File: src/rtl/avr_fetch_ctrl.sv
`default_nettype none
// ============================================================================
// avr_fetch_ctrl : AVR fetch sequencer -- PC, two-word assembly, skid, skip, branch
// Rev 1.0
// ============================================================================
module avr_fetch_ctrl #(
  parameter int              PC_W      = 16,
  parameter logic [PC_W-1:0] RESET_VEC = '0
) (
  input  logic            clk,
  input  logic            rst_n,
  output logic [PC_W-1:0] pm_addr,
  output logic            pm_rd,
  input  logic [15:0]     pm_data,
  output logic [15:0]     instr,
  output logic [15:0]     instr_k,
  output logic [PC_W-1:0] instr_pc,
  output logic            instr_valid,
  input  logic            stall,
  input  logic            br_valid,
  input  logic [PC_W-1:0] br_target,
  input  logic            skip
);

  typedef enum logic [1:0] {
    FETCH    = 2'd0,
    WORD2    = 2'd1,
    REDIRECT = 2'd2
  } state_t;

  typedef struct packed {
    logic [15:0]     op;
    logic [15:0]     k;
    logic [PC_W-1:0] pc;
  } entry_t;

  state_t          r_state, w_state_n;
  logic [PC_W-1:0] r_pc;
  logic            r_run;
  logic            r_ret_v;
  logic [PC_W-1:0] r_ret_pc;
  logic [15:0]     r_op;
  logic [PC_W-1:0] r_op_pc;
  entry_t          r_q0, r_q1;
  logic [1:0]      r_occ;
  logic            r_skip_pend;

  logic            w_two_word;
  logic            w_live_c;
  entry_t          w_live;
  logic            w_head_v;
  entry_t          w_head;
  logic            w_pop;
  logic            w_xfer;
  entry_t          w_q0_n, w_q1_n;
  logic [1:0]      w_occ_tmp, w_occ_n;

  assign w_two_word = ((pm_data & 16'hFE0C) == 16'h940C) ||
                      ((pm_data & 16'hFC0F) == 16'h9000);

  // A returning word completes an instruction unless it is the opcode of a two-word op.
  assign w_live_c = r_ret_v && ((r_state == WORD2) || ((r_state == FETCH) && !w_two_word));
  assign w_live   = (r_state == WORD2) ? '{op: r_op,    k: pm_data, pc: r_op_pc}
                                       : '{op: pm_data, k: 16'h0,   pc: r_ret_pc};

  // Hold/skid entries are older than the live return, so they are presented first.
  assign w_head_v    = (r_occ != 2'd0) || w_live_c;
  assign w_head      = (r_occ != 2'd0) ? r_q0 : w_live;
  assign instr_valid = w_head_v && !r_skip_pend;
  assign w_pop       = w_head_v && (r_skip_pend || !stall);
  assign w_xfer      = instr_valid && !stall;

  assign instr    = instr_valid ? w_head.op : 16'h0;
  assign instr_k  = instr_valid ? w_head.k  : 16'h0;
  assign instr_pc = instr_valid ? w_head.pc : '0;

  always_comb begin
    w_q0_n    = r_q0;
    w_q1_n    = r_q1;
    w_occ_tmp = r_occ;
    if (w_pop && (r_occ != 2'd0)) begin
      w_q0_n    = r_q1;
      w_occ_tmp = r_occ - 2'd1;
    end
    w_occ_n = w_occ_tmp;
    if (w_live_c && !(w_pop && (r_occ == 2'd0))) begin
      if (w_occ_tmp == 2'd0) w_q0_n = w_live;
      else                   w_q1_n = w_live;
      w_occ_n = w_occ_tmp + 2'd1;
    end
  end

  // A read issued now returns next cycle, so only issue if that return will have a slot.
  assign pm_rd   = r_run && (w_occ_n <= 2'd1);
  assign pm_addr = r_pc;

  always_comb begin
    w_state_n = r_state;
    case (r_state)
      FETCH:    if (r_ret_v && w_two_word) w_state_n = WORD2;
      WORD2:    w_state_n = FETCH;
      REDIRECT: w_state_n = FETCH;
      default:  w_state_n = FETCH;
    endcase
    if (br_valid) w_state_n = REDIRECT;
  end

  always_ff @(posedge clk or negedge rst_n) begin
    if (!rst_n) r_state <= FETCH;
    else        r_state <= w_state_n;
  end

  always_ff @(posedge clk or negedge rst_n) begin
    if (!rst_n) begin
      r_pc        <= RESET_VEC;
      r_run       <= 1'b0;
      r_ret_v     <= 1'b0;
      r_ret_pc    <= '0;
      r_op        <= 16'h0;
      r_op_pc     <= '0;
      r_q0        <= '0;
      r_q1        <= '0;
      r_occ       <= 2'd0;
      r_skip_pend <= 1'b0;
    end else begin
      r_run <= 1'b1;
      if (r_ret_v && (r_state == FETCH) && w_two_word) begin
        r_op    <= pm_data;
        r_op_pc <= r_ret_pc;
      end
      if (br_valid) begin
        // Clearing r_ret_v acts as the flush tag for the read still in flight.
        r_pc        <= br_target;
        r_ret_v     <= 1'b0;
        r_occ       <= 2'd0;
        r_skip_pend <= 1'b0;
      end else begin
        r_ret_v <= pm_rd;
        if (pm_rd) begin
          r_ret_pc <= r_pc;
          r_pc     <= r_pc + PC_W'(1);
        end
        r_q0  <= w_q0_n;
        r_q1  <= w_q1_n;
        r_occ <= w_occ_n;
        if (w_xfer && skip)                r_skip_pend <= 1'b1;
        else if (w_head_v && r_skip_pend)  r_skip_pend <= 1'b0;
      end
    end
  end

endmodule
`default_nettype wire

File: config.mk
export PLATFORM = ihp-sg13g2
export DESIGN_NAME = avr_fetch_ctrl
export DESIGN_NICKNAME = d
export VERILOG_FILES = /design/src/rtl/avr_fetch_ctrl.sv
export SDC_FILE = /design/constraint.sdc
export NUM_CORES = 1
export LEC_CHECK = 0
export BUFFER_PORTS_ARGS = -buffer_cell sg13g2_buf_4
export CORE_ASPECT_RATIO = 0.6
export CORE_MARGIN = 30
export CORE_UTILIZATION = 53
export DETAILED_ROUTE_END_ITERATION = 10
export PLACE_DENSITY_LB_ADDON = 0.25
export SETUP_SLACK_MARGIN = 0.2
export SYNTH_ARGS = -nofsm -noshare
export SYNTH_HDL_FRONTEND = slang
export SYNTH_SLANG_ARGS = --single-unit
File: constraint.sdc
create_clock -name clk -period 1.3 [get_ports clk]
set_input_delay 0.13 -clock clk [delete_from_list [all_inputs] [get_ports clk]]
set_output_delay 0.13 -clock clk [all_outputs]
set_load 0.05 [all_outputs]
Word-level counts from Yosys, hierarchy flattened
Cells that the tools add are included.
{ "totals": {"latchBits": 0, "in_bits": 37, "register_bits": 167, "memories": 0, "mem_bits_ro": 0, "ramBits": 0} }
{ "classes": {"reduce_logical": 30, "n_shift": 0, "mul": 0, "mux": 20, "div_mod_pow": 0, "add_sub_neg": 3, "n_lt_le_gt_ge": 1, "eq_ne": 4, "bitwise": 2} }
{ "op_table": {"columns": ["operator", "n"], "rows": [
  ["$mux 48", 5],
  ["$mux 16", 5],
  ["$add 16x1->16 const B", 1],
  ["$logic_and 1x1->1", 14],
  ["$mux 2", 6],
  ["$eq 10x10->1 const B", 1],
  ["$eq 9x9->1 const B", 1],
  ["$logic_not 2->1", 3],
  ["$logic_not 1->1", 4],
  ["$logic_or 1x1->1", 4],
  ["$mux 1", 4],
  ["$reduce_bool 2->1", 2],
  ["$ne 3x3->1 const B", 1],
  ["$reduce_and 3->1", 1],
  ["$reduce_bool 3->1", 1],
  ["$add 2x1->2 const B", 1],
  ["$eq 2x1->1 const B", 1],
  ["$le 2x1->1 const B", 1],
  ["$not 1->1", 2],
  ["$reduce_and 2->1", 1],
  ["$sub 2x1->2 const B", 1]
]} }

Longest topological paths before layout
Gate-level depths: netlist of run 1.
{ "logic_depth": {"word_depth": 16, "mapped_depth": 11, "ltp_nobuf": 6} }

Worst setup path before layout of run 1
No wires, ideal clock.
{ "synth_path": {"path_type": "reg2reg", "startpoint": "register r_pc[1], in the netlist pm_addr[1]", "endpoint": "register r_pc[15], in the netlist pm_addr[15]", "path_buffers": 2, "path_slack_ps": -153, "arrival_time_ps": 1320, "stages_incl_launch_ff": 9, "required_ps": 1167, "cell_sequence": "dfrbpq_1 > buf_2 > nand4_1 > buf_4 > nor4_2 > nor2b_1 > a221oi_1 > nand4_1 > nand4_1"} }
{ "synth_via": {"elab_chain_len": 3} }
{ "synth_rtl": {"columns": ["item", "line_no", "text"], "rows": [
  ["from (decl)", "38", "logic [PC_W-1:0] r_pc;"],
  ["from (signal assigned)", "133", "r_pc <= br_target;"],
  ["from (signal assigned)", "141", "r_pc <= r_pc + PC_W'(1);"],
  ["$add 16x1->16", "141", null],
  ["$mux 16", "139", "if (pm_rd) begin"],
  ["$mux 16", "131", "if (br_valid) begin"]
]} }
No other way between the ends. The select of a mux whose other input is x is not followed.
A chain may end at the register's enable or synchronous reset.

Final worst setup path of run 1
{ "layout_path": {"startpoint": "register r_state[1]", "endpoint": "register r_q1[41] in the netlist's numbering"} }
{ "layout_via": {"elab_chain_len": 11} }
{ "layout_rtl": {"columns": ["item", "line_no", "text"], "rows": [
  ["from (decl)", "37", "state_t r_state, w_state_n;"],
  ["from (signal assigned)", "110", "else r_state <= w_state_n;"],
  ["$logic_not 2->1", "62", "assign w_live_c = r_ret_v && ((r_state == WORD2) || ((r_state == FETCH) && !w_two_word));"],
  ["$logic_and 1x1->1", "62", null],
  ["$logic_or 1x1->1", "62", null],
  ["$logic_and 1x1->1", "62", null],
  ["$logic_or 1x1->1", "67", "assign w_head_v = (r_occ != 2'd0) || w_live_c;"],
  ["$logic_and 1x1->1", "70", "assign w_pop = w_head_v && (r_skip_pend || !stall);"],
  ["$logic_and 1x1->1", "81", "if (w_pop && (r_occ != 2'd0)) begin"],
  ["$mux 2", "81", null],
  ["$logic_not 2->1", "87", "if (w_occ_tmp == 2'd0) w_q0_n = w_live;"],
  ["$not 1->1 (no line)", null, null],
  ["$reduce_and 3->1 (no line)", null, null],
  ["to (signal assigned)", "144", "r_q1 <= w_q1_n;"],
  ["to (decl)", "44", "entry_t r_q0, r_q1;"]
]} }
Several ways; a longest one is shown, not always the timed one.

==> results of run 1 <==
flip-flops by register name (all words and copies together) (netlist names):
register and count:
r_q0 48, r_q1 48, pm_addr 16, r_op 16, r_op_pc 16, r_ret_pc 16, r_occ 2, r_state 2
r_ret_v 1, r_run 1, r_skip_pend 1
per-stage QoR:
step / instances / hold WS, ns / util [%]
after floorplan: 957 / 0.2270 / -
after global placement: 1190 / 0.2639 / 64.65
after detailed placement: 1190 / 0.2691 / 64.65
after CTS: 1290 / 0.01215 / 75.63
after global routing: 1302 / 0.03034 / 77.57
final: 1302 / 0.04652 / 77.57
area by class of cell:
class,count,area share [%]
flip-flops and latches,167,36.12
multi-input cells,613,28.76
tie cells,1,0.03196
clock inverters,7,0.1678
clock buffers,49,6.624
inverters,94,2.309
repair buffers,371,25.98
kinds of logic (layout without fill, tap and decap cells):
group | after synthesis | in the layout | share of synthesized area [%]
DFF | 167 | 167 | 52.32
muxes | 75 | 75 | 8.702
other | 1 | 1 | 0.04641
xor gates and xnor gates | 1 | 1 | 0.09282
buffers and inverters | 176 | 521 | 7.925
AOI/OAI and AO/OA | 196 | 196 | 13.40
and+or+nand+nor | 341 | 341 | 17.52
Yosys cell counts (2+ instances only):
cell type / n / area (µm²)
buf_4: 5 / 72.58
or2_1: 4 / 36.29
nor3_1: 16 / 145.2
nand3_1: 31 / 281.2
mux2_1: 75 / 1361
dfrbpq_1: 167 / 8181
nand4_1: 12 / 130.6
nand2_1: 81 / 587.9
and2_1: 3 / 27.22
nor2b_1: 16 / 145.2
o21ai_1: 75 / 680.4
buf_1: 52 / 377.4
nand2b_1: 6 / 54.43
buf_2: 23 / 208.7
a21oi_1: 54 / 489.9
nor2_1: 162 / 1176
nor4_2: 3 / 65.32
a22oi_1: 12 / 130.2
a221oi_1: 52 / 754.8
inv_1: 94 / 511.7
a21o_1: 2 / 25.40
placed cells by master, fill, tap and decap left out, drive strengths merged, types with 2 or more instances in the layout:
cell type    synthesis  final
dlygate4sd3          0     24
o21ai               75     75
and2                 3      3
buf                 82    396
a22oi               12     12
a21o                 2      2
nor2b               17     17
nand2               81     81
a21oi               55     55
a221oi              52     52
nand3               31     31
nand2b               6      6
inv                 94    101
dfrbpq             167    167
nor4                 4      4
mux2                75     75
nor3                16     16
nor2               162    162
or2                  4      4
nand4               12     12
power groups by stage:
| stage | clock network [mW] | registers, mW | logic [mW] |
|---|---|---|---|
| after floorplan | 0 | 8.86 | 1.74 |
| after global placement | 0 | 8.82 | 2.71 |
| after detailed placement | 0 | 8.84 | 2.75 |
| after CTS | 5.38 | 8.80 | 3.10 |
| after global routing | 5.65 | 8.89 | 3.59 |
| final | 5.40 | 8.83 | 3.33 |
worst max-delay path by stage:
stage                         endpoint  cells past startpoint
after global routing         instr[12]                     10
after floorplan           r_ret_pc[13]                     11
final                         r_q1[41]                     14
after global placement         r_q1[8]                      9
after detailed placement      r_q1[13]                      9
after CTS                  instr_pc[9]                      9
what timing repair did:
item,CTS,global route
setup endpoints to repair,214,213
hold buffers,24,0
pin swaps,22,27
gates resized for setup,134,48
setup buffers,20,12
endpoints found under the hold margin,26,0
routing by layer:
| layer | up-vias | part of all wire (%) | GRT usage (%) |
|---|---|---|---|
| Metal1 | 4076 | - | - |
| Metal2 | 3920 | 52 | 22.62 |
| Metal3 | 353 | 43 | 14.88 |
| Metal4 | 3 | 4.6 | 0.07249 |
| Metal5 | - | 0.070 | 0 |
worst max-delay path, delay by kind of cell, from the launching register on:
kind	cells	cell delay, ns
and+or+nand+nor	2	0.21
buffers and inverters	9	0.81
DFF	1	0.18
AOI/OAI and AO/OA	3	0.40
==> results.tsv, run 1 <==
metric	value	unit
status	complete, but fails checks	
failing checks	fanout limit, setup timing	
fraction of layout cells with a size suffix above 1	28.57	%
Clock power frac	30.7	%
Max IR drop VDD	8.866	mV
Std-Cell Rows	35	
multi-input logic area	6532	µm²
Lkg Pwr	673.9	nW
Post-Synthesis Cell Area	15640	µm²
WS Path Type	reg2reg	
global route overflow	0	
design area	22710	µm²
dpl ws	-0.2768	ns
r2r setup slk	-0.42	ns
Post-layout nets	1334	
Seq/Total Area, Yosys	52.32	%
hold path cells	4	
Core Box Area	29280	µm²
worst-path fanout max	8	
capture point of the worst reg-to-reg path	r_q1[41]	
Final Max Tran Viols	0	
initial antenna violation count	0	
Mapped Nets	994	
FF+latch count, synth	167	
Power, Total	17.56	mW
Power Internal	13.64	mW
Final WS setup	-0.4164	ns
hpwl dp	26530	µm
switch share	22.32	%
Area Growth Syn to Fin	45.21	%
Metal4 wire len	1829	µm
Arr. time, crit path	1.94	ns
Critical Path Sink Type	flip-flop	
Clock Skew	0.008717	ns
max-cap violations	0	
CTS H-tree lvls	5	
drt first pass iters	4	
reg2reg start	r_state[1]	
slowest CP cell	dfrbpq_1	
YS warnings	1	
Worst R2R Path Depth	14	
post-layout min period	1.716	ns
Tcrit/Tclk final	132.0	%
n_diodes	0	
CP Data Required Time	1.53	ns
Cell Pwr Density	773.4	nW/µm²
Synth Flop Type	dfrbpq_1	
GR Util All Layers	9.161	%
Setup TNS	-47.91	ns
ANT nets after route	0	
worst-margin pin slew	0.2442	ns
Synth cell types	33	
total CTS buffers	49	
Metal2 Wirelength	20660	µm
FF+latch area	8203	µm²
Metal3 routed WL	17300	µm
First DRT Iteration DRCs	494	
vias in the first global route	8478	
detailed-route via count	8352	
Filler cells	1043	
unrepaired setup endpoints after global routing	yes	
setup violators final	179	
hold worst-path end	r_skip_pend	
largest net degree at the start of global routing	17	
Hold Crit Class	in2reg	
TAP cells	0	
clk slew on worst S/H paths	0.03	ns
Syn Inst Count	957	
WL final	39820	µm
NetSw	3.920	mW
CTS sink cnt	167	
IO Pins	103	
clock insertion delay at the later pin of the skew report	0.37	ns
Slew HR	90.26	%
Startpoint Class	flip-flop	
first-pass GRT wire length	59170	µm
crit path from	r_state[1]	
GPL Wtd Cong	0.4968	
Max Fclk	0.5826	GHz
worst hold start	stall	
Initial Util	53.42	%
crit-path max cell delay	0.18	ns
Sequential Power Share	50.3	%
Via density	6.415	
Root Driver	buf_8	
DR WL/cell	30.58	µm
Avg Synthesized Cell Area	16.34	µm²
Hold Vio Cnt, Final	0	
Die Area	54400	µm²
die width	281.8	µm
combinational share of power	19.0	%
# DRC	0	
buffers added on ports	102	
CP Cell Sequence	nand2b_1, a221oi_1, buf_1, a21o_1, buf_1, buf_1, buf_2, buf_8, nand3b_1, buf_4, buf_16, buf_16, buf_16, o21ai_1	
dpl cell area	18930	µm²
die extent in y	193.1	µm
max-fanout violation count	1	
CTS tree	done	
clk buf depth	3	
(Power assumes the default switching activity.)
==> inputs of run 2 (changes only) <==
==> constraint.sdc (replaced) <==
create_clock -name clk -period 1.3 [get_ports clk]
set_input_delay 0.26 -clock clk [delete_from_list [all_inputs] [get_ports clk]]
set_output_delay 0.26 -clock clk [all_outputs]
set_load 0.05 [all_outputs]
==> results.tsv, run 2 (synthesis results as in run 1) <==
metric	value	unit
dpl cell area	19410	µm²
Cell Pwr Density	764.9	nW/µm²
max-cap violations	0	
Critical Path Sink Type	flip-flop	
most used cell, CP	buf_8	
final cell count without fillers	1366	
Die Area	54400	µm²
CTS H-tree lvls	5	
First DRT Iteration DRCs	1085	
initial antenna violation count	0	
Metal4 Usage GRT	0.7733	%
fraction of layout cells with a size suffix above 1	35.21	%
detailed-route via count	9935	
die extent in y	193.1	µm
# hold bufs at CTS	0	
Lkg Pwr	639.1	nW
Filler cells	824	
dpl ws	-0.5251	ns
Std-Cell Rows	35	
worst-margin pin slew	0.2719	ns
Inst Count DP	1233	
hpwl dp	28280	µm
post-layout min period	2.175	ns
ANT nets after route	0	
vias in the first global route	8965	
CP Cell Sequence	nand2b_2, buf_1, buf_1, buf_1, buf_2, buf_8, buf_8, buf_8, buf_8, buf_8, buf_8, a21oi_2, a221oi_1, o21ai_1, buf_2, buf_16, buf_16, nor2_2, a221oi_1	
Clock Skew	0.008487	ns
crit-path max cell delay	0.20	ns
die width	281.8	µm
worst-path fanout max	8	
n_diodes	0	
GRT Max-Usage Layer	Metal2	
Final WS setup	-0.8752	ns
Startpoint Class	flip-flop	
Metal3 usage	17.03	%
Initial Util	53.42	%
status	complete, but fails checks	
total CTS buffers	49	
Max Fclk	0.4597	GHz
GR Util All Layers	10.67	%
Post-layout nets	1397	
Max IR drop VDD	6.791	mV
CTS tree	done	
first-pass GRT wire length	67400	µm
clk slew on worst S/H paths	0.03	ns
CP Data Required Time	1.49	ns
GR Util Metal2	26.04	%
Hold Vio Cnt, Final	0	
Final Max Tran Viols	0	
Power Internal	13.91	mW
GPL Wtd Cong	0.5035	
Hold Crit Class	in2reg	
WL final	55080	µm
unrepaired setup endpoints after global routing	yes	
Tcrit/Tclk final	167.3	%
NetSw	4.618	mW
clk buf depth	3	
Sequential Power Share	48.5	%
failing checks	fanout limit, setup timing	
WS Path Type	reg2reg	
Slew HR	89.16	%
max-fanout violation count	1	
global route overflow	0	
TAP cells	0	
r2r setup slk	-0.88	ns
clock insertion delay at the later pin of the skew report	0.37	ns
combinational share of power	21.4	%
Arr. time, crit path	2.37	ns
largest net degree at the start of global routing	17	
# DRC	0	
DR WL/cell	40.32	µm
design area	24220	µm²
drt first pass iters	5	
Area Growth Syn to Fin	54.88	%
switch share	24.93	%
Clock power frac	30.1	%
CTS sink cnt	167	
biggest regs	r_q0: 48 flops, r_q1: 48 flops	
setup violators final	213	
Via density	7.273	
buffers added on ports	102	
commonest non-fill, non-tap cells in the layout	buf_8 (163), buf_1 (162), dfrbpq_1 (152)	
commonest non-fill, non-tap cell in the layout	buf_8	
Root Driver	buf_8	
IO Pins	103	
slowest CP cell	o21ai_1	
Core Box Area	29280	µm²
## run 2: cell count changes in the layout (fill, tap and decap cells not counted), sizes merged
cell / before / now
buf: 396 / 484
dlygate4sd3: 24 / 0
## run 2: metrics by stage
stage / hold slack, ns / total power, mW / util, % / setup TNS, ns
6_report: 0.03580 / 18.53 / 82.73 / -104.06
5_1_grt: 0.01920 / 18.90 / 82.73 / -113.33
4_1_cts: 0.02373 / 17.66 / 79.98 / -53.24
3_5_place_dp: 0.2695 / 11.69 / 66.30 / -64.45
3_3_place_gp: 0.2679 / 11.60 / 66.25 / -59.83
2_1_floorplan: 0.2551 / 10.55 / - / -14.67
## run 2: cell type report
class	instances	area (µm²)	area share, %
Sequential cell	167	8208	33.89
Timing Repair Buffer	434	7200	29.73
Multi-Input combinational cell	613	6730	27.78
Clock buffer	50	1511	6.240
Inverter	94	526.2	2.172
Clock inverter	7	38.10	0.1573
Tie cell	1	7.258	0.02996
## run 2: critical path: cells and delay by family (launching register included)
kind	cells	cell delay, ns
DFF	1	0.19
and+or+nand+nor	2	0.15
AOI/OAI and AO/OA	4	0.55
buffers and inverters	13	1.10
## run 2: routing by layer
metal | wire (µm) | vias up
Metal5 | 273 | -
Metal1 | - | 4198
Metal3 | 22730 | 873
Metal4 | 6579 | 31
Metal2 | 25490 | 4833
## run 2: final timing paths
kind / start / end / cells past startpoint
hold / removal: br_valid / r_state[1] / 1
hold reg to reg: r_op[11] / r_op[11] / 1
max in group asynchronous: rst_n / r_q1[42] / 3
setup reg to reg: r_state[1] / r_q0[34] / 19
setup / recovery: r_state[1] / r_q0[34] / 19
min in group asynchronous: rst_n / r_occ[1] / 2
## run 2: power groups by stage
stage / Combinational, mW / Clock (mW) / Sequential, mW
floorplan: 1.69 / 0 / 8.86
global placement: 2.76 / 0 / 8.84
detailed placement: 2.82 / 0 / 8.87
CTS: 3.40 / 5.38 / 8.87
global route: 4.14 / 5.73 / 9.03
finish: 3.97 / 5.57 / 8.98
## run 2: repair_timing
item | in CTS | in global routing
cloned | 0 | 0
endpoints found under the setup margin | 223 | 223
setup buffers | 48 | 28
gates resized for setup | 248 | 73
pin swaps | 13 | 25
==> inputs of run 3 (changes only) <==
--- a/config.mk
+++ b/config.mk
@@ -5,6 +5,7 @@
 export SDC_FILE = /design/constraint.sdc
 export NUM_CORES = 1
 export LEC_CHECK = 0
+export ABC_AREA = 1
 export BUFFER_PORTS_ARGS = -buffer_cell sg13g2_buf_4
 export CORE_ASPECT_RATIO = 0.6
 export CORE_MARGIN = 30
==> results.tsv, run 3 <==
metric	value	unit
status	complete, but fails checks	
failing checks	fanout limit, setup timing	
Final WS setup	-0.7971	ns
Setup TNS	-103.40	ns
Initial Util	54.77	%
vias in the first global route	9589	
# DRC	0	
Clock Skew	0.01900	ns
fraction of layout cells with a size suffix above 1	38.83	%
Seq/Total Area, Yosys	52.75	%
Post-Synthesis Cell Area	15510	µm²
max-cap violations	0	
GR Util All Layers	12.31	%
Max IR drop VDD	13.28	mV
Cell Pwr Density	611.9	nW/µm²
first-pass GRT wire length	76310	µm
Post-layout nets	1433	
# hold bufs at CTS	0	
Power, Total	15.41	mW
dpl cell area	19860	µm²
multi-input logic area	7187	µm²
hpwl dp	28190	µm
buffers added on ports	102	
Filler cells	558	
CTS tree	done	
CP Data Required Time	1.53	ns
FF+latch count, synth	167	
commonest non-fill, non-tap cell in the layout	buf_1	
synth cell count leaders	dfrbpq_1 (167), nand2_1 (140), a21oi_1 (131)	
clock insertion delay at the later pin of the skew report	0.39	ns
n_diodes	0	
Critical Path Sink Type	flip-flop	
die extent in y	192.5	µm
WL final	63530	µm
worst-path fanout max	8	
CTS H-tree lvls	5	
Startpoint Class	flip-flop	
Hold Vio Cnt, Final	0	
First DRT Iteration DRCs	1322	
clk buf depth	3	
final cell count without fillers	1401	
most used cell, CP	nand3_1	
leading cell type by number of instances after synthesis	dfrbpq_1	
biggest regs	r_q0: 48 flops, r_q1: 48 flops	
Arr. time, crit path	2.33	ns
worst-margin pin slew	0.2885	ns
WS Path Type	reg2reg	
ANT nets after route	0	
unrepaired setup endpoints after global routing	yes	
drt first pass iters	5	
Syn Inst Count	977	
Worst Path Buf+Inv	9	
FF+latch area	8196	µm²
crit-path max cell delay	0.20	ns
IO Pins	103	
CP delay by family, top	simple AND/OR/NAND/NOR gates	
Avg Synthesized Cell Area	15.87	µm²
Area Growth Syn to Fin	62.35	%
synth top area cells	dfrbpq_1 (53%), a21oi_1 (7.7%), nand2_1 (6.6%)	
Die Area	54060	µm²
Root Driver	buf_8	
Std-Cell Rows	34	
Inst Count DP	1268	
commonest non-fill, non-tap cells in the layout	buf_1 (169), dfrbpq_1 (159), buf_8 (145)	
Synth Flop Type	dfrbpq_1	
max-fanout violation count	1	
YS warnings	1	
global route overflow	0	
Core Box Area	28320	µm²
slowest CP cell	dfrbpq_2	
total CTS buffers	49	
Max Fclk	0.4769	GHz
clk slew on worst S/H paths	0.04	ns
TAP cells	0	
Synth top area share	52.75	%
Tcrit/Tclk final	161.3	%
die width	280.8	µm
Synth cell types	27	
area leader, netlist	dfrbpq_1	
Final Max Tran Viols	0	
Lkg Pwr	574.1	nW
design area	25180	µm²
initial antenna violation count	0	
Slew HR	88.49	%
Hold Crit Class	in2reg	
Via density	7.731	
setup violators final	215	
Mapped Nets	1014	
CP Cell Sequence	inv_4, nand2b_1, nor3_2, nand3_1, buf_1, buf_2, nand3_1, nand2b_1, nand2_2, buf_1, buf_1, buf_2, nand3_1, buf_8, inv_8, buf_16, nand3b_1, nand3_1	
GPL Wtd Cong	0.4988	
largest net degree at the start of global routing	17	
DR WL/cell	45.35	µm
CTS sink cnt	167	
detailed-route via count	10831	
post-layout min period	2.097	ns
dpl ws	-0.5244	ns
==> run 3: cell types whose count changed after synthesis, moves of 24 or more <==
cell | before | now
nand2_1 | 81 | 140
a21oi_1 | 54 | 131
inv_1 | 94 | 51
nand2b_1 | 6 | 40
nor2_1 | 162 | 94
a221oi_1 | 52 | 0
mux2_1 | 75 | 48
nand3_1 | 31 | 83
o21ai_1 | 75 | 99
==> run 3: stage by stage <==
step | hold slack (ns) | util [%]
floorplan | 0.2545 | -
global placement | 0.2676 | 70.11
detailed placement | 0.2682 | 70.14
CTS | 0.06515 | 85.23
global route | 0.05137 | 88.93
finish | 0.09001 | 88.93
==> run 3: cell type report <==
cell class | count | area share [%]
clock inverter | 7 | 0.1513
tie | 1 | 0.02882
timing repair buffer | 445 | 31.45
multi-input combinational | 678 | 28.54
inverter | 54 | 1.311
sequential | 167 | 32.55
clock buffer | 49 | 5.974
==> run 3: cell families after synthesis <==
kind of cell | Yosys count | synth area share, %
xor+xnor | 6 | 0.5615
other cells | 1 | 0.04680
compound gates | 244 | 14.54
simple gates | 380 | 19.85
buf+inv | 131 | 6.633
flops | 167 | 52.75
mux | 48 | 5.615
==> run 3: worst reg2reg max path, delay by kind of cell (launching register included) <==
kind	cells	stage delay, ns
simple gates	9	0.96
buf+inv	9	0.78
flops	1	0.20
==> run 3: final timing paths <==
| kind | startpoint | end | slack, ns | depth (start not counted) |
|---|---|---|---|---|
| min in group asynchronous | rst_n | r_q1[47] | 0.21 | 2 |
| max in group asynchronous | rst_n | r_q0[40] | 0.71 | 3 |
| min reg2reg | r_op_pc[1] | r_op_pc[1] | 0.30 | 2 |
| max | r_state[0] | pm_addr[11] | -0.80 | 18 |
| max reg2reg | r_state[0] | pm_addr[11] | -0.80 | 18 |
| min | pm_data[4] | r_op[4] | 0.09 | 3 |
==> run 3: timing repair <==
action,4_1_cts,5_1_grt
pin swaps,26,16
setup endpoints to repair,213,225
setup buffers,44,33
resized for setup,255,85
==> run 3: routing by layer <==
| metal | vias up | wire (µm) | global-route usage [%] |
|---|---|---|---|
| Metal5 | - | 510 | 0.01248 |
| Metal4 | 70 | 10800 | 0.7420 |
| Metal3 | 1308 | 24770 | 18.24 |
| Metal2 | 5200 | 27460 | 32.03 |
| Metal1 | 4253 | - | - |
==> run 3: where the power goes <==
group / switching [mW] / internal (mW) / total, mW
Combinational: 1.19 / 0.931 / 2.13
Sequential: 0.193 / 7.36 / 7.55
Clock: 2.05 / 3.67 / 5.73
